File: config.mk
export PLATFORM = asap7
export DESIGN_NAME = instruction_fetch
export DESIGN_NICKNAME = d
export VERILOG_FILES = /design/src/rtl/instruction_fetch.sv
export SDC_FILE = /design/constraint.sdc
export NUM_CORES = 1
export LEC_CHECK = 0
export ABC_CLOCK_PERIOD_IN_PS = 180
export BUFFER_PORTS_ARGS = -buffer_cell BUFx3_ASAP7_75t_R
export CAP_MARGIN = 10
export CORE_MARGIN = 1.5
export CORE_UTILIZATION = 47
export CORNER = BC
export CTS_BUF_LIST = BUFx16f_ASAP7_75t_R
export CTS_CLUSTER_DIAMETER = 50
export CTS_CLUSTER_SIZE = 24
export DETAILED_ROUTE_END_ITERATION = 8
export GPL_TIMING_DRIVEN = 0
export PLACE_DENSITY = 0.89
export SLEW_MARGIN = 20
export SYNTH_ARGS = -nofsm -noshare
export SYNTH_HDL_FRONTEND = slang
export SYNTH_SLANG_ARGS = --single-unit
File: constraint.sdc
# times in ps, capacitances in fF
create_clock -name clk -period 180 [get_ports clk]
set_input_delay 18 -clock clk [delete_from_list [all_inputs] [get_ports clk]]
set_output_delay 18 -clock clk [all_outputs]
set_load 5 [all_outputs]
File: src/rtl/instruction_fetch.sv
`default_nettype none
// ============================================================================
// Module   : instruction_fetch
// Purpose  : Program counter and fetch stage in front of the program ROM.
//            Drives the ROM address/enable, captures the combinational
//            opcode/operand into an instruction register, and offers it
//            downstream over a valid/ready handshake. Accepts redirects
//            from execute plus start/halt control.
// Ports    : clk, rst_n                 - clock, async active-low reset
//            start, halt_req            - run control
//            redirect_valid/_pc         - control-flow redirect (flushes)
//            rom_addr, rom_enable       - ROM request (rom_addr == PC)
//            rom_opcode, rom_operand    - ROM response (combinational)
//            instr_valid/_ready         - downstream handshake
//            instr_opcode/_operand/_pc  - captured instruction
//            halted                     - FSM is in HALTED
// Config   : FETCH_HALT_DETECT_EN - when defined, fetching HALT_OPCODE
//            presents it and then stops in HALTED with PC on that address.
// Revision : 1.0 - initial release
// ============================================================================
module instruction_fetch #(
  parameter int                      DATA_WIDTH  = 16,
  parameter logic [DATA_WIDTH-1:0]   RESET_PC    = 16'h0000,
  parameter logic [DATA_WIDTH-1:0]   HALT_OPCODE = 16'hFFFF
) (
  input  logic                  clk,
  input  logic                  rst_n,
  input  logic                  start,
  input  logic                  halt_req,
  input  logic                  redirect_valid,
  input  logic [DATA_WIDTH-1:0] redirect_pc,
  output logic [DATA_WIDTH-1:0] rom_addr,
  output logic                  rom_enable,
  input  logic [DATA_WIDTH-1:0] rom_opcode,
  input  logic [DATA_WIDTH-1:0] rom_operand,
  output logic                  instr_valid,
  input  logic                  instr_ready,
  output logic [DATA_WIDTH-1:0] instr_opcode,
  output logic [DATA_WIDTH-1:0] instr_operand,
  output logic [DATA_WIDTH-1:0] instr_pc,
  output logic                  halted
);

`ifdef FETCH_HALT_DETECT_EN
  localparam bit c_halt_detect = 1'b1;
`else
  localparam bit c_halt_detect = 1'b0;
`endif

  typedef enum logic [1:0] {
    S_IDLE   = 2'd0,
    S_RUN    = 2'd1,
    S_HALTED = 2'd2
  } state_t;

  state_t                r_state;
  state_t                w_state_next;
  logic [DATA_WIDTH-1:0] r_pc;
  logic                  r_valid;
  logic [DATA_WIDTH-1:0] r_opcode;
  logic [DATA_WIDTH-1:0] r_operand;
  logic [DATA_WIDTH-1:0] r_instr_pc;

  logic                  w_fetch;
  logic                  w_halt_hit;

  // A fetch needs the ROM enabled (RUN), no stop/redirect this cycle, and
  // room in the instruction register (empty or being consumed now).
  assign w_fetch = (r_state == S_RUN) && !halt_req && !redirect_valid &&
                   (!r_valid || instr_ready);

  // Self-halt: the halt opcode is still presented, but fetching stops on it.
  assign w_halt_hit = c_halt_detect && w_fetch && (rom_opcode == HALT_OPCODE);

  // --------------------------------------------------------------------------
  // FSM: state register
  // --------------------------------------------------------------------------
  always_ff @(posedge clk or negedge rst_n) begin
    if (!rst_n) begin
      r_state <= S_IDLE;
    end else begin
      r_state <= w_state_next;
    end
  end

  // --------------------------------------------------------------------------
  // FSM: next state. A redirect does not block a simultaneous halt_req or
  // start; both the redirect and the state change take effect.
  // --------------------------------------------------------------------------
  always_comb begin
    w_state_next = r_state;
    case (r_state)
      S_IDLE, S_HALTED: begin
        if (start) begin
          w_state_next = S_RUN;
        end
      end
      S_RUN: begin
        if (halt_req || w_halt_hit) begin
          w_state_next = S_HALTED;
        end
      end
      default: w_state_next = S_IDLE;
    endcase
  end

  // --------------------------------------------------------------------------
  // Program counter
  // --------------------------------------------------------------------------
  always_ff @(posedge clk or negedge rst_n) begin
    if (!rst_n) begin
      r_pc <= RESET_PC;
    end else if (redirect_valid) begin
      r_pc <= redirect_pc;
    end else if (w_fetch && !w_halt_hit) begin
      r_pc <= r_pc + DATA_WIDTH'(1);  // wraps modulo 2^DATA_WIDTH
    end
  end

  // --------------------------------------------------------------------------
  // Instruction register and valid flag. Redirect flushes regardless of
  // instr_ready; instr_* contents are simply left as they were.
  // --------------------------------------------------------------------------
  always_ff @(posedge clk or negedge rst_n) begin
    if (!rst_n) begin
      r_valid    <= 1'b0;
      r_opcode   <= '0;
      r_operand  <= '0;
      r_instr_pc <= '0;
    end else if (redirect_valid) begin
      r_valid <= 1'b0;
    end else if (w_fetch) begin
      r_valid    <= 1'b1;
      r_opcode   <= rom_opcode;
      r_operand  <= rom_operand;
      r_instr_pc <= r_pc;
    end else if (instr_ready) begin
      r_valid <= 1'b0;
    end
  end

  assign rom_addr      = r_pc;
  assign rom_enable    = (r_state == S_RUN);
  assign halted        = (r_state == S_HALTED);
  assign instr_valid   = r_valid;
  assign instr_opcode  = r_opcode;
  assign instr_operand = r_operand;
  assign instr_pc      = r_instr_pc;

endmodule
`default_nettype wire

# Word-level counts from Yosys, hierarchy flattened
# Index checks and enable logic that the tools add are counted.
[op_classes] add_sub_neg=1 eq_ne=4 mux=8 bitwise=1 reduce_logical=13
[op_table] operator="$mux W16" n=2
[op_table] operator="$add A16 B1 Y16 const B" n=1
[op_table] operator="$mux W2" n=2
[op_table] operator="$ne A2 B2 Y1 const B" n=2
[op_table] operator="$pmux W2 S2" n=1
[op_table] operator="$reduce_and A2 Y1" n=2
[op_table] operator="$logic_and A1 B1 Y1" n=3
[op_table] operator="$logic_not A1 Y1" n=3
[op_table] operator="$mux W1" n=3
[op_table] operator="$reduce_bool A3 Y1" n=1
[op_table] operator="$eq A2 B1 Y1 const B" n=1
[op_table] operator="$eq A2 B2 Y1 const B" n=1
[op_table] operator="$logic_not A2 Y1" n=1
[op_table] operator="$reduce_bool A2 Y1" n=1
[op_table] operator="$reduce_or A2 Y1" n=1
[op_table] operator="$logic_or A1 B1 Y1" n=1
[op_table] operator="$not A1 Y1" n=1
[word_totals] register_bits=67 input_bits=54 word_cells=33

# Logic depth before layout (Yosys ltp)
# Gate-level depths: netlist of run 1.
[logic_depth] depth_word=6 mapped_depth=7 depth_no_buf=4

# Least setup slack after synthesis of run 1
# No wires, ideal clock.
[synth_path] kind="flip-flop to flip-flop" start="register r_pc[4] (netlist: rom_addr[4])" end="register r_pc[12] (netlist: rom_addr[12])" setup_ps=4.9 t_arrival_ps=181.5 required_time_ps=175.1 setup_slack_ps=-6.5 path_stages_with_launch=6 n_path_buf=1 period_less_slack_ps=186.5 path_cell_list="DFFASRHQNx1 -> OR4x1 -> OR5x1 -> BUFx6f -> OR3x1 -> AO31x2"
[synth_via] elab_chain_cells=3
[synth_rtl] item="start, declared" line="58" source="logic [DATA_WIDTH-1:0] r_pc;"
[synth_rtl] item="start signal, assigned" line="114" source="r_pc <= redirect_pc;"
[synth_rtl] item="start signal, assigned" line="116" source="r_pc <= r_pc + DATA_WIDTH'(1);"
[synth_rtl] item="$add A16 B1 Y16" line="116"
[synth_rtl] item="$mux W16" line="115" source="end else if (w_fetch && !w_halt_hit) begin"
[synth_rtl] item="$mux W16" line="113" source="end else if (redirect_valid) begin"
# No other way between the ends. The select of a mux whose other input is x is not followed.
# A chain may end at the register's enable or synchronous reset.

# Final worst setup path of run 1
[layout_path] start="register r_valid (netlist: instr_valid)" end="register r_opcode[1] (netlist: instr_opcode[1])"
[layout_via] elab_chain_cells=4
[layout_rtl] item="start, declared" line="59" source="logic r_valid;"
[layout_rtl] item="start signal, assigned" line="126" source="r_valid <= 1'b0;"
[layout_rtl] item="start signal, assigned" line="131" source="r_valid <= 1'b0;"
[layout_rtl] item="start signal, assigned" line="133" source="r_valid <= 1'b1;"
[layout_rtl] item="$logic_not A1 Y1" line="70" source="(!r_valid || instr_ready);"
[layout_rtl] item="$logic_or A1 B1 Y1" line="70"
[layout_rtl] item="$logic_and A1 B1 Y1" line="69" source="assign w_fetch = (r_state == S_RUN) && !halt_req && !redirect_valid &&"
[layout_rtl] item="$reduce_and A2 Y1 (no source line)"
[layout_rtl] item="end signal, assigned" line="134" source="r_opcode <= rom_opcode;"
[layout_rtl] item="end, declared" line="60" source="logic [DATA_WIDTH-1:0] r_opcode;"
# No other way between the ends.

==> results of run 1 <==
[critical path, cell delays in order, from the launching register on]
cell and delay, ps:
DFFASRHQNx1_ASAP7_75t_R 47, NOR2x1_ASAP7_75t_R 20, OR5x1_ASAP7_75t_R 35, BUFx2_ASAP7_75t_R 23, BUFx2_ASAP7_75t_R 27, AO21x1_ASAP7_75t_R 19
[layout by cell type (no fill, tap or decap), types with 2 or more instances in the layout]
| master | count |
|---|---|
| AND2x2_ASAP7_75t_R | 47 |
| AND3x1_ASAP7_75t_R | 4 |
| AND4x1_ASAP7_75t_R | 2 |
| AO21x1_ASAP7_75t_R | 36 |
| AO22x1_ASAP7_75t_R | 2 |
| AO31x2_ASAP7_75t_R | 7 |
| BUFx16f_ASAP7_75t_R | 9 |
| BUFx2_ASAP7_75t_R | 19 |
| BUFx3_ASAP7_75t_R | 137 |
| BUFx6f_ASAP7_75t_R | 4 |
| DFFASRHQNx1_ASAP7_75t_R | 67 |
| INVx1_ASAP7_75t_R | 69 |
| INVx2_ASAP7_75t_R | 6 |
| INVx3_ASAP7_75t_R | 3 |
| NAND2x1_ASAP7_75t_R | 17 |
| NOR2x1_ASAP7_75t_R | 3 |
| OA211x2_ASAP7_75t_R | 3 |
| OA21x2_ASAP7_75t_R | 18 |
| OAI21x1_ASAP7_75t_R | 9 |
| OR2x2_ASAP7_75t_R | 5 |
| OR3x1_ASAP7_75t_R | 8 |
| OR3x2_ASAP7_75t_R | 2 |
| OR4x1_ASAP7_75t_R | 10 |
| OR5x1_ASAP7_75t_R | 6 |
| TIEHIx1_ASAP7_75t_R | 67 |
[final timing paths]
check | endpoint | slack [ps] | cells after the start
max | instr_opcode[1]$_DFFE_PN0P_ | -0.2 | 5
min | r_state[1]$_DFFE_PN0P_ | -2 | 1
max reg2reg | instr_opcode[1]$_DFFE_PN0P_ | -0.2 | 5
min reg2reg | instr_opcode[2]$_DFFE_PN0P_ | 48 | 2
max in group asynchronous | instr_operand[9]$_DFFE_PN0P_ | 133 | 1
min in group clk | rom_addr[11]$_DFFE_PN0P_ | 0.8 | 3
[logic make-up after synthesis]
kind of cell           after synthesis  synth area share
other                                1          0.000887
buffers and inverters               94            0.0996
XOR/XNOR                             2           0.00680
flip-flops                          67             0.515
AO/OA/AOI/OAI                       78             0.178
AND/OR/NAND/NOR                    107             0.200
[per-stage QoR]
| stage | utilization | hold slack [ps] | power, mW |
|---|---|---|---|
| floorplan | - | 1.10 | 1.74 |
| global placement | 0.635 | 32.1 | 2.19 |
| detailed placement | 0.635 | 32.6 | 2.20 |
| CTS | 0.684 | 0.201 | 2.95 |
| global route | 0.691 | 0.601 | 3.03 |
| finish | 0.691 | -2.06 | 2.95 |
[cells in the mapped netlist (all sizes together), types with 5 or more instances]
cell,number,area [sq um]
AO31,7,1.63
DFFASRHQN,67,25.4
BUF,23,1.81
OR4,10,1.02
OR2,5,0.437
AND2,47,4.11
OR3,10,0.875
OR5,6,0.700
AO21,36,3.15
OA21,18,1.84
OAI21,9,1.05
INV,71,3.11
NAND2,17,1.49
[where the power goes]
part,total (mW),internal (mW),switching (mW)
Clock,0.725,0.467,0.257
Combinational,1.31,0.569,0.746
Sequential,0.912,0.839,0.0738
[metal layers]
layer / global-route usage / routed length [microns] / vias to the layer above
M1: - / - / 1476
M2: 0.174 / 421 / 2048
M3: 0.164 / 573 / 343
M4: 0.0330 / 147 / 58
M5: 0.0259 / 46 / 0
M6: 0 / 0 / 0
M7: 0 / 0 / -
[area by class of cell]
class	instances	share of cell area
Inverter	71	0.0445
Buffer	23	0.0319
Timing Repair Buffer	139	0.172
Sequential cell	67	0.361
Tap cell	74	0.0306
Clock buffer	9	0.0410
Clock inverter	7	0.00642
Tie cell	67	0.0416
Multi-Input combinational cell	187	0.272
[flip-flops by register name, summed over array words and instances, names as in the netlist]
name           count
instr_opcode      16
instr_operand     16
instr_pc          16
rom_addr          16
r_state            2
instr_valid        1
[timing repair]
action	in CTS	in global routing
setup buffers	10	5
pin swaps	1	3
hold buffers	5	0
hold endpoints to repair	5	0
resized for setup	10	7
endpoints found under the setup margin	61	56
==> impl_summary.txt, run 1 <==
----------------------------------------------------
[Run status]
  Run status ... finished with violations
  Failing checks ... hold timing, setup timing

[Critical path]
  Startpoint kind of the worst setup timing path ... flip-flop
  Critical path data arrival time ... around 210 ps
  Largest fanout on the critical path ... 10
  CP startpoint ... instr_valid$_DFFE_PN0P_
  Startpoint of the lowest-slack register-to-register path ... instr_valid$_DFFE_PN0P_
  CP Class ... flip-flop to flip-flop
  Critical path capture point type ... flip-flop
  Worst EP required ... 211 ps

[Logic synthesis]
  Syn_area_per_cell ... 0.141 sq um
  Number of instances in the synthesized netlist ... 349
  Synth warnings ... 1
  Sequential share of the synthesized area ... 0.515
  Most common flop cell mapped by yosys ... DFFASRHQNx1_ASAP7_75t_R
  Async set-or-reset flop fraction in the synthesized netlist ... 1.00
  Post-synth design cell area ... 49.3 sq um
  Synthesis-stage register bit count ... 67
  Number of unique standard cell types used by synthesis ... 28

[Routing]
  DRC marker count from the first detailed-route iteration ... 92
  Vias/cell ... 6.09
  Detailed-route via count ... 3925
  Routed WL ... 1190 microns
  Final routed wire length divided by cell count ... 1.85 microns
  Detailed-routing iteration count for the pre-antenna-repair pass ... 3
  Remaining number of nets flagged by the antenna check after routing ... 0
  # DRC ... 0

[Timing]
  Worst clock skew ... 2.51 ps
  Maximum frequency from static timing analysis ... 5550 MHz
  Count of final max-slew check failures ... 0
  Max-slew headroom ... 0.412
  Setup TNS ... -0.881 ps
  Setup repair after global routing missed its margin ... true
  Clock period minus worst slack ... between 150 and 200 ps
  Share of the clock period used by the worst path after layout ... 1.00
  Slew at the pin with the worst max-slew slack ... 188 ps
  Final worst hold slack ... -2.06 ps
  Endpoints failing setup ... 6
  Hold Fails Final Rpt ... 2
  Final critical-path setup slack ... -0.230 ps

[Layout]
  Share of final-layout standard cells stronger than drive strength 1 ... 0.465
  Non-filler cells, final ... between 600 and 700
  Layout filler cell count ... approximately 520
  Final instance area ... 70.5 sq um
  Area of the multi-input gates ... 19.2 sq um
  Area used by sequential logic in the layout ... 25.4 sq um
  Antenna cell count ... 0
  Number of nets in the layout ... 619
  Layout overhead on the synthesized area ... 42.9%

[Clocking]
  Clk Latency, worst-skew pair ... about 36 ps
  Total clock sinks ... 67
  TritonCTS clock tree ... built
  Total clock buffers created by CTS ... 9
  Clock-pin slew on the worst setup and hold paths ... 8 ps
  # H-tree levels ... 3
  Max Root-Sink Buffers ... 2
  Cell at the root of the clock tree ... BUFx16f_ASAP7_75t_R

[GRT]
  Via count of the first global-routing pass ... between 3000 and 4000
  First-pass GRT wire length ... 1880 microns
  Total routing usage reported by global routing ... 0.0810
  Maximum number of pins on one net before global-route repair ... 68
  Aggregate global routing overflow ... 0

[Die]
  Die Outline Area ... 175 sq um
  Effective utilization at floorplan ... 0.484
  Total core area ... 102 sq um
  Die H ... 13.2 microns
  Top-level port count ... 121
  Width of the chip ... 13.2 microns
  Row Count ... 37

[Place]
  Placed instance count ... 608
  Port Buffer Count ... 119
  Post-detail-place hpwl ... 889 microns
  Post-Place Worst Slack ... -16.2 ps
  Last weighted congestion value of the routability-driven placer ... 0.511
  Area after detailed placement ... 64.8 sq um

[Flow run]
  Number of max-capacitance violations reported ... 0

[Power and ir drop]
  Static leakage ... 37.5 nW
  Cell Pwr Density ... about 42000 nW/um^2
  Worst IR Drop VDD ... 18.2 mV

[Hold path]
  Min-delay worst type ... input pin to async pin

----------------------------------------------------
(Power assumes the default switching activity.)
==> inputs of run 2 (changes only) <==
--- a/config.mk
+++ b/config.mk
@@ -17,6 +17,7 @@
 export DETAILED_ROUTE_END_ITERATION = 8
 export GPL_TIMING_DRIVEN = 0
 export PLACE_DENSITY = 0.89
+export SETUP_SLACK_MARGIN = 5.0
 export SLEW_MARGIN = 20
 export SYNTH_ARGS = -nofsm -noshare
 export SYNTH_HDL_FRONTEND = slang
==> run 2 against run 1 <==
Net effect: the run now ends clean; design area is 2.6% higher; clock power about the same; fmax grew 1.5%; sequential power hardly changed; register-to-register slack improved by 3 ps; combinational power grew 3%; largest power group unchanged; highest routed layer unchanged.
==> impl_summary.txt, run 2 (synthesized netlist as in run 1, its figures left out) <==
----------------------------------------------------
[Layout]
  Antenna cell count ... 0 (unchanged)
  Most frequent standard cell in the layout excluding fill and tap cells ... BUFx3_ASAP7_75t_R (unchanged)
  Layout overhead on the synthesized area ... 46.6% (was 42.9%)
  Layout filler cell count ... 514 (was 519)
  Share of final-layout standard cells stronger than drive strength 1 ... 0.479 (was 0.465)
  Number of nets in the layout ... 631 (was 619)
  Leading cell types in the layout, fill and taps excluded ... 141 x BUFx3_ASAP7_75t_R, 70 x INVx1_ASAP7_75t_R, 67 x DFFASRHQNx1_ASAP7_75t_R, 67 x TIEHIx1_ASAP7_75t_R, 47 x AND2x2_ASAP7_75t_R (was 137 x BUFx3_ASAP7_75t_R, 69 x INVx1_ASAP7_75t_R, 67 x DFFASRHQNx1_ASAP7_75t_R, 67 x TIEHIx1_ASAP7_75t_R, 47 x AND2x2_ASAP7_75t_R)

[Clocking]
  Total clock buffers created by CTS ... 9 (unchanged)
  Total clock sinks ... 67 (unchanged)
  # H-tree levels ... 3 (unchanged)
  Clk Latency, worst-skew pair ... 36 ps (about the same)
  TritonCTS clock tree ... built (unchanged)
  Cell at the root of the clock tree ... BUFx16f_ASAP7_75t_R (unchanged)
  Clock-pin slew on the worst setup and hold paths ... 9 ps (was 8 ps)
  Max Root-Sink Buffers ... 2 (unchanged)

[Die]
  Width of the chip ... 13.2 microns (unchanged)
  Top-level port count ... 121 (unchanged)
  Total core area ... 102 sq um (unchanged)
  Row Count ... 37 (unchanged)
  Die Outline Area ... 175 sq um (unchanged)
  Effective utilization at floorplan ... 0.484 (unchanged)
  Die H ... 13.2 microns (unchanged)

[Power and ir drop]
  Net Sw Frac ... 0.364 (was 0.365)
  Clock power frac ... 0.242 (was 0.246)
  Sequential cell fraction of total power ... 0.306 (was 0.309)
  Cell Pwr Density ... 41200 nW/um^2 (was 41900 nW/um^2)
  Sum of internal, switching and leakage power ... 2.98 mW (was 2.95 mW)
  Static leakage ... 39.7 nW (was 37.5 nW)
  Worst IR Drop VDD ... 17.0 mV (was 18.2 mV)
  Cell internal power dissipation ... 1.90 mW (was 1.87 mW)
  Switching power total ... 1.09 mW (was 1.08 mW)
  Part of the total power dissipated in combinational logic ... 0.451 (was 0.445)

[Timing]
  Final worst hold slack ... 0.820 ps (was -2.06 ps)
  Final critical-path setup slack ... 2.49 ps (was -0.230 ps)
  Worst clock skew ... 2.93 ps (was 2.51 ps)
  Share of the clock period used by the worst path after layout ... 0.986 (was 1.00)
  Max-slew headroom ... 0.424 (was 0.412)
  Clock period minus worst slack ... 178 ps (was 180 ps)
  Hold Fails Final Rpt ... 0 (was 2)
  Maximum frequency from static timing analysis ... 5630 MHz (was 5550 MHz)
  Count of final max-slew check failures ... 0 (unchanged)
  Slew at the pin with the worst max-slew slack ... 184 ps (was 188 ps)
  Setup TNS ... 0 ps (was -0.881 ps)
  Endpoints failing setup ... 0 (was 6)
  Setup repair after global routing missed its margin ... true (unchanged)

[Critical path]
  Startpoint kind of the worst setup timing path ... flip-flop (unchanged)
  Family with the most delay on the worst path ... simple AND/OR/NAND/NOR gates (unchanged)
  Worst EP required ... 212 ps (was 211 ps)
  Critical path capture point type ... flip-flop (unchanged)
  Critical path, cell by cell ... OR4x1, OR5x1, BUFx6f, OR3x1, AO31x2 (was NOR2x1, OR5x1, BUFx2, BUFx2, AO21x1)
  Largest fanout on the critical path ... 8 (was 10)
  Startpoint of the lowest-slack register-to-register path ... rom_addr[5]$_DFFE_PN0P_ (was instr_valid$_DFFE_PN0P_)
  Cell with the largest stage delay on the worst path ... DFFASRHQNx1_ASAP7_75t_R (unchanged)
  CP startpoint ... rom_addr[5]$_DFFE_PN0P_ (was instr_valid$_DFFE_PN0P_)
  Slowest stage delay, CP ... 44 ps (was 47 ps)
  Critical path data arrival time ... 209 ps (was 211 ps)
  Number of buffer and inverter instances along the worst setup path ... 1 (was 2)
  CP Class ... flip-flop to flip-flop (unchanged)

[Routing]
  Detailed-routing iteration count for the pre-antenna-repair pass ... 3 (unchanged)
  Detailed-route via count ... 4034 (was 3925)
  Routed WL ... 1240 microns (was 1190 microns)
  Final routed wire length divided by cell count ... 1.89 microns (was 1.85 microns)
  Wire length on M4 ... 126 microns (was 147 microns)
  Vias/cell ... 6.15 (was 6.09)
  # DRC ... 0 (unchanged)
  Remaining number of nets flagged by the antenna check after routing ... 0 (unchanged)
  M3 routed WL ... 634 microns (was 573 microns)
  M2 layer wirelength in the final routing ... 423 microns (was 421 microns)
  DRC marker count from the first detailed-route iteration ... 77 (was 92)

[Hold path]
  Hold_sp ... redirect_pc[12]
  Min-delay worst type ... input pin to flip-flop (was input pin to async pin)

[GRT]
  Total routing usage reported by global routing ... 0.0822 (was 0.0810)
  First-pass GRT wire length ... 1890 microns (was 1880 microns)
  Maximum number of pins on one net before global-route repair ... 68 (unchanged)
  Via count of the first global-routing pass ... 3690 (was 3743)
  Aggregate global routing overflow ... 0 (unchanged)

[Place]
  Post-detail-place hpwl ... 895 microns (was 889 microns)
  Last weighted congestion value of the routability-driven placer ... 0.517 (was 0.511)
  Post-Place Worst Slack ... -11.1 ps (was -16.2 ps)
  Port Buffer Count ... 119 (unchanged)

[Flow run]
  Number of max-capacitance violations reported ... 0 (unchanged)

[Run status]
  Run status ... finished clean (was finished with violations)

----------------------------------------------------
## run 2: through the flow
| stage | util | cells | area, sq um |
|---|---|---|---|
| after floorplan | - | 415 | 52.3 |
| after global placement | 0.636 | 608 | 64.9 |
| after detailed placement | 0.636 | 608 | 64.9 |
| after CTS | 0.690 | 645 | 70.3 |
| after global routing | 0.709 | 656 | 72.3 |
| final | 0.709 | 656 | 72.3 |
## run 2: power by group through the flow
| stage | Combinational, mW | Clock, mW | Sequential (mW) |
|---|---|---|---|
| floorplan | 0.828 | 0 | 0.918 |
| global placement | 1.26 | 0 | 0.925 |
| detailed placement | 1.28 | 0 | 0.930 |
| CTS | 1.32 | 0.725 | 0.914 |
| global route | 1.39 | 0.746 | 0.922 |
| finish | 1.35 | 0.722 | 0.914 |
## run 2: area by class of cell
class / instances / area, sq um / area share
Sequential cell: 67 / 25.4 / 0.351
Multi-Input combinational cell: 187 / 19.3 / 0.267
Timing Repair Buffer: 151 / 13.2 / 0.183
Inverter: 71 / 3.15 / 0.0436
Tie cell: 67 / 2.93 / 0.0405
Clock buffer: 9 / 2.89 / 0.0399
Buffer: 23 / 2.77 / 0.0383
Tap cell: 74 / 2.16 / 0.0298
Clock inverter: 7 / 0.437 / 0.00605
## run 2: worst paths after layout
kind / to / slack, ps / cells past startpoint
max in group asynchronous: instr_operand[13]$_DFFE_PN0P_ / 130 / 1
setup / recovery: rom_addr[12]$_DFFE_PN0P_ / 2 / 5
hold / removal: rom_addr[12]$_DFFE_PN0P_ / 0.8 / 3
setup reg to reg: rom_addr[12]$_DFFE_PN0P_ / 2 / 5
hold reg to reg: instr_operand[8]$_DFFE_PN0P_ / 48 / 2
min in group asynchronous: r_state[1]$_DFFE_PN0P_ / 6 / 1
## run 2: metal layers
metal  global-route usage  up-vias  share of wire
M1                      -     1500              -
M2                  0.174     2152           0.34
M3                  0.171      315           0.51
M4                 0.0279       67           0.10
M5                 0.0291        0          0.042
M6                      0        0              0
M7                      0        -              0
## run 2: what timing repair did
action | in CTS | in global routing
setup endpoints to repair | 62 | 57
gates resized for setup | 11 | 28
pin swaps | 4 | 8
hold endpoints to repair | 9 | 2
hold buffers | 8 | 2
gates cloned | 0 | 3
setup buffers | 13 | 6
## run 2: worst min-delay path, stage by stage
cell	delay, ps
BUFx3_ASAP7_75t_R	9
AND2x2_ASAP7_75t_R	12
AO31x2_ASAP7_75t_R	9
==> inputs of run 3 (changes only) <==
--- a/config.mk
+++ b/config.mk
@@ -5,18 +5,17 @@
 export SDC_FILE = /design/constraint.sdc
 export NUM_CORES = 1
 export LEC_CHECK = 0
-export ABC_CLOCK_PERIOD_IN_PS = 180
+export ABC_CLOCK_PERIOD_IN_PS = 216
 export BUFFER_PORTS_ARGS = -buffer_cell BUFx3_ASAP7_75t_R
 export CAP_MARGIN = 10
 export CORE_MARGIN = 1.5
-export CORE_UTILIZATION = 47
+export CORE_UTILIZATION = 55
 export CORNER = BC
-export CTS_BUF_LIST = BUFx16f_ASAP7_75t_R
 export CTS_CLUSTER_DIAMETER = 50
 export CTS_CLUSTER_SIZE = 24
 export DETAILED_ROUTE_END_ITERATION = 8
 export GPL_TIMING_DRIVEN = 0
-export PLACE_DENSITY = 0.89
+export PLACE_DENSITY = 0.95
 export SETUP_SLACK_MARGIN = 5.0
 export SLEW_MARGIN = 20
 export SYNTH_ARGS = -nofsm -noshare
==> constraint.sdc (replaced) <==
# times in ps, capacitances in fF
create_clock -name clk -period 216 [get_ports clk]
set_input_delay 21.6 -clock clk [delete_from_list [all_inputs] [get_ports clk]]
set_output_delay 21.6 -clock clk [all_outputs]
set_load 5 [all_outputs]
==> run 3 against run 2 <==
Net effect: die area is 11% lower; non-clock buffer count is 20 higher; flip-flop and latch count stayed put; count of clock-buffer cells in the layout is 2 higher; design area is 3.3% lower; core utilization is 9.7 points higher; clock skew is 0.61 ps higher; wire length is 2.5% lower; critical path depth is 1 higher; sequential power is 17% lower; critical path type unchanged; largest power group unchanged; highest routed layer unchanged.
==> impl_summary.txt, run 3 (synthesized netlist as in run 1, its figures left out) <==
----------------------------------------------------
[Run status]
  Run status ... finished clean (unchanged)

[Power and ir drop]
  Cell Pwr Density ... 30800 nW/um^2 (was 41200 nW/um^2)
  Worst IR Drop VDD ... 9.85 mV (was 17.0 mV)
  Static leakage ... 35.2 nW (was 39.7 nW)

[Die]
  Die H ... 12.5 microns (was 13.2 microns)
  Top-level port count ... 121 (unchanged)
  Width of the chip ... 12.5 microns (was 13.2 microns)
  Total core area ... 86.8 sq um (was 102 sq um)
  Effective utilization at floorplan ... 0.568 (was 0.484)
  Row Count ... 34 (was 37)
  Die Outline Area ... 155 sq um (was 175 sq um)

[Clocking]
  Cell at the root of the clock tree ... BUFx2_ASAP7_75t_R (was BUFx16f_ASAP7_75t_R)
  Total clock buffers created by CTS ... 9 (unchanged)
  TritonCTS clock tree ... built (unchanged)
  Total clock sinks ... 67 (unchanged)
  Max Root-Sink Buffers ... 2 (unchanged)
  CTS-repair resized insts ... 0 (was 11)
  Clock-pin slew on the worst setup and hold paths ... 26 ps (was 9 ps)
  # H-tree levels ... 3 (unchanged)
  Clk Latency, worst-skew pair ... 46 ps (was 36 ps)
  Hold buffer count at cts ... 52 (was 8)
  Setup Buffers After CTS ... 0 (was 13)

[Critical path]
  Startpoint of the lowest-slack register-to-register path ... r_state[0]$_DFFE_PN0P_ (was rom_addr[5]$_DFFE_PN0P_)
  Critical path capture point type ... flip-flop (unchanged)
  Slowest stage delay, CP ... 41 ps (was 44 ps)
  Largest fanout on the critical path ... 10 (was 8)
  Critical path data arrival time ... 236 ps (was 209 ps)
  CP startpoint ... r_state[0]$_DFFE_PN0P_ (was rom_addr[5]$_DFFE_PN0P_)
  Most frequent cell on the critical path ... BUFx2_ASAP7_75t_R
  Worst EP required ... 249 ps (was 212 ps)
  Critical path, cell by cell ... BUFx2, INVx1, AND5x1, BUFx3, BUFx2, OA21x2 (was OR4x1, OR5x1, BUFx6f, OR3x1, AO31x2)
  CP Class ... flip-flop to flip-flop (unchanged)
  Startpoint kind of the worst setup timing path ... flip-flop (unchanged)
  Cell with the largest stage delay on the worst path ... DFFASRHQNx1_ASAP7_75t_R (unchanged)

[Timing]
  Max-slew headroom ... 0.445 (was 0.424)
  Clock period minus worst slack ... 203 ps (was 178 ps)
  Hold Fails Final Rpt ... 0 (unchanged)
  Slew at the pin with the worst max-slew slack ... 178 ps (was 184 ps)
  Share of the clock period used by the worst path after layout ... 0.940 (was 0.986)
  Endpoints failing setup ... 0 (unchanged)
  Count of final max-slew check failures ... 0 (unchanged)
  Setup repair after global routing missed its margin ... false (was true)
  Setup TNS ... 0 ps (unchanged)
  Worst clock skew ... 3.54 ps (was 2.93 ps)
  Final worst hold slack ... 2.09 ps (was 0.820 ps)
  Maximum frequency from static timing analysis ... 4930 MHz (was 5630 MHz)

[Routing]
  Detailed-route via count ... 4111 (was 4034)
  Wire length on M4 ... 177 microns (was 126 microns)
  # DRC ... 0 (unchanged)
  M3 routed WL ... 588 microns (was 634 microns)
  Detailed-routing iteration count for the pre-antenna-repair pass ... 2 (was 3)
  Max layer used ... M5 (unchanged)
  Routed WL ... 1210 microns (was 1240 microns)
  Vias/cell ... 6.14 (was 6.15)
  DRC marker count from the first detailed-route iteration ... 123 (was 77)
  Final routed wire length divided by cell count ... 1.80 microns (was 1.89 microns)
  Remaining number of nets flagged by the antenna check after routing ... 0 (unchanged)
  M2 layer wirelength in the final routing ... 392 microns (was 423 microns)

[GRT]
  First-pass GRT wire length ... 1890 microns (about the same)
  Maximum number of pins on one net before global-route repair ... 68 (unchanged)
  Aggregate global routing overflow ... 0 (unchanged)
  Via count of the first global-routing pass ... 3862 (was 3690)
  Total routing usage reported by global routing ... 0.0954 (was 0.0822)

[Layout]
  Final instance area ... 69.9 sq um (was 72.3 sq um)
  Most frequent standard cell in the layout excluding fill and tap cells ... BUFx3_ASAP7_75t_R (unchanged)
  Layout filler cell count ... 372 (was 514)
  Leading cell types in the layout, fill and taps excluded ... 123 x BUFx3_ASAP7_75t_R, 79 x BUFx2_ASAP7_75t_R, 71 x INVx1_ASAP7_75t_R (was 141 x BUFx3_ASAP7_75t_R, 70 x INVx1_ASAP7_75t_R, 67 x DFFASRHQNx1_ASAP7_75t_R, 67 x TIEHIx1_ASAP7_75t_R, 47 x AND2x2_ASAP7_75t_R)
  Number of nets in the layout ... 651 (was 631)
  Layout overhead on the synthesized area ... 41.8% (was 46.6%)
  Share of final-layout standard cells stronger than drive strength 1 ... 0.485 (was 0.479)
  Antenna cell count ... 0 (unchanged)
  Post-layout utilization of the core ... 0.806 (was 0.709)

[Place]
  Area after detailed placement ... 64.6 sq um (was 64.9 sq um)
  Last weighted congestion value of the routability-driven placer ... 0.526 (was 0.517)
  Post-detail-place hpwl ... 881 microns (was 895 microns)
  Port Buffer Count ... 119 (unchanged)

[Flow run]
  Number of max-capacitance violations reported ... 0 (unchanged)

[Hold path]
  Min-delay worst type ... input pin to async pin (was input pin to flip-flop)

----------------------------------------------------
## run 3: final timing paths
check | endpoint | slack [ps] | cells past startpoint
worst max-delay path | instr_pc[5]$_DFFE_PN0P_ | 13 | 6
worst min-delay path | instr_operand[14]$_DFFE_PN0P_ | 2 | 2
worst max register to register | instr_pc[5]$_DFFE_PN0P_ | 13 | 6
worst min register to register | instr_operand[9]$_DFFE_PN0P_ | 48 | 2
max in group asynchronous | instr_pc[8]$_DFFE_PN0P_ | 166 | 2
min in group clk | rom_addr[2]$_DFFE_PN0P_ | 3 | 4
## run 3: critical path: cells and delay by family, from the launching register on
| family | cells | cell delay, ps |
|---|---|---|
| AOI/OAI and AO/OA | 1 | 20 |
| buffers and inverters | 4 | 88 |
| DFF | 1 | 41 |
| and+or+nand+nor | 1 | 37 |
## run 3: stage by stage
step,power [mW],instances,worst slack (ps)
floorplan,1.45,415,29.5
global placement,1.82,602,21.0
detailed placement,1.83,602,20.4
CTS,2.16,670,14.7
global route,2.22,670,10.3
finish,2.15,670,13.0
## run 3: where the power goes
group,internal (mW),switching (mW)
Sequential,0.691,0.0695
Combinational,0.467,0.614
Clock,0.132,0.177
## run 3: per-layer routing
| metal | up-vias | GRT usage |
|---|---|---|
| M1 | 1540 | - |
| M2 | 2171 | 0.199 |
| M3 | 344 | 0.202 |
| M4 | 56 | 0.0357 |
| M5 | 0 | 0.0287 |
| M6 | 0 | 0 |
| M7 | - | 0 |
## run 3: cell type report
cell class,instances,area [sq um],share of cell area
Clock inverter,5,0.408,0.00584
Multi-Input combinational cell,187,19.0,0.271
Buffer,23,1.81,0.0259
Sequential cell,67,25.4,0.363
Tie cell,67,2.93,0.0419
Clock buffer,11,1.12,0.0161
Tap cell,68,1.98,0.0284
Inverter,71,3.11,0.0444
Timing Repair Buffer,171,14.2,0.203
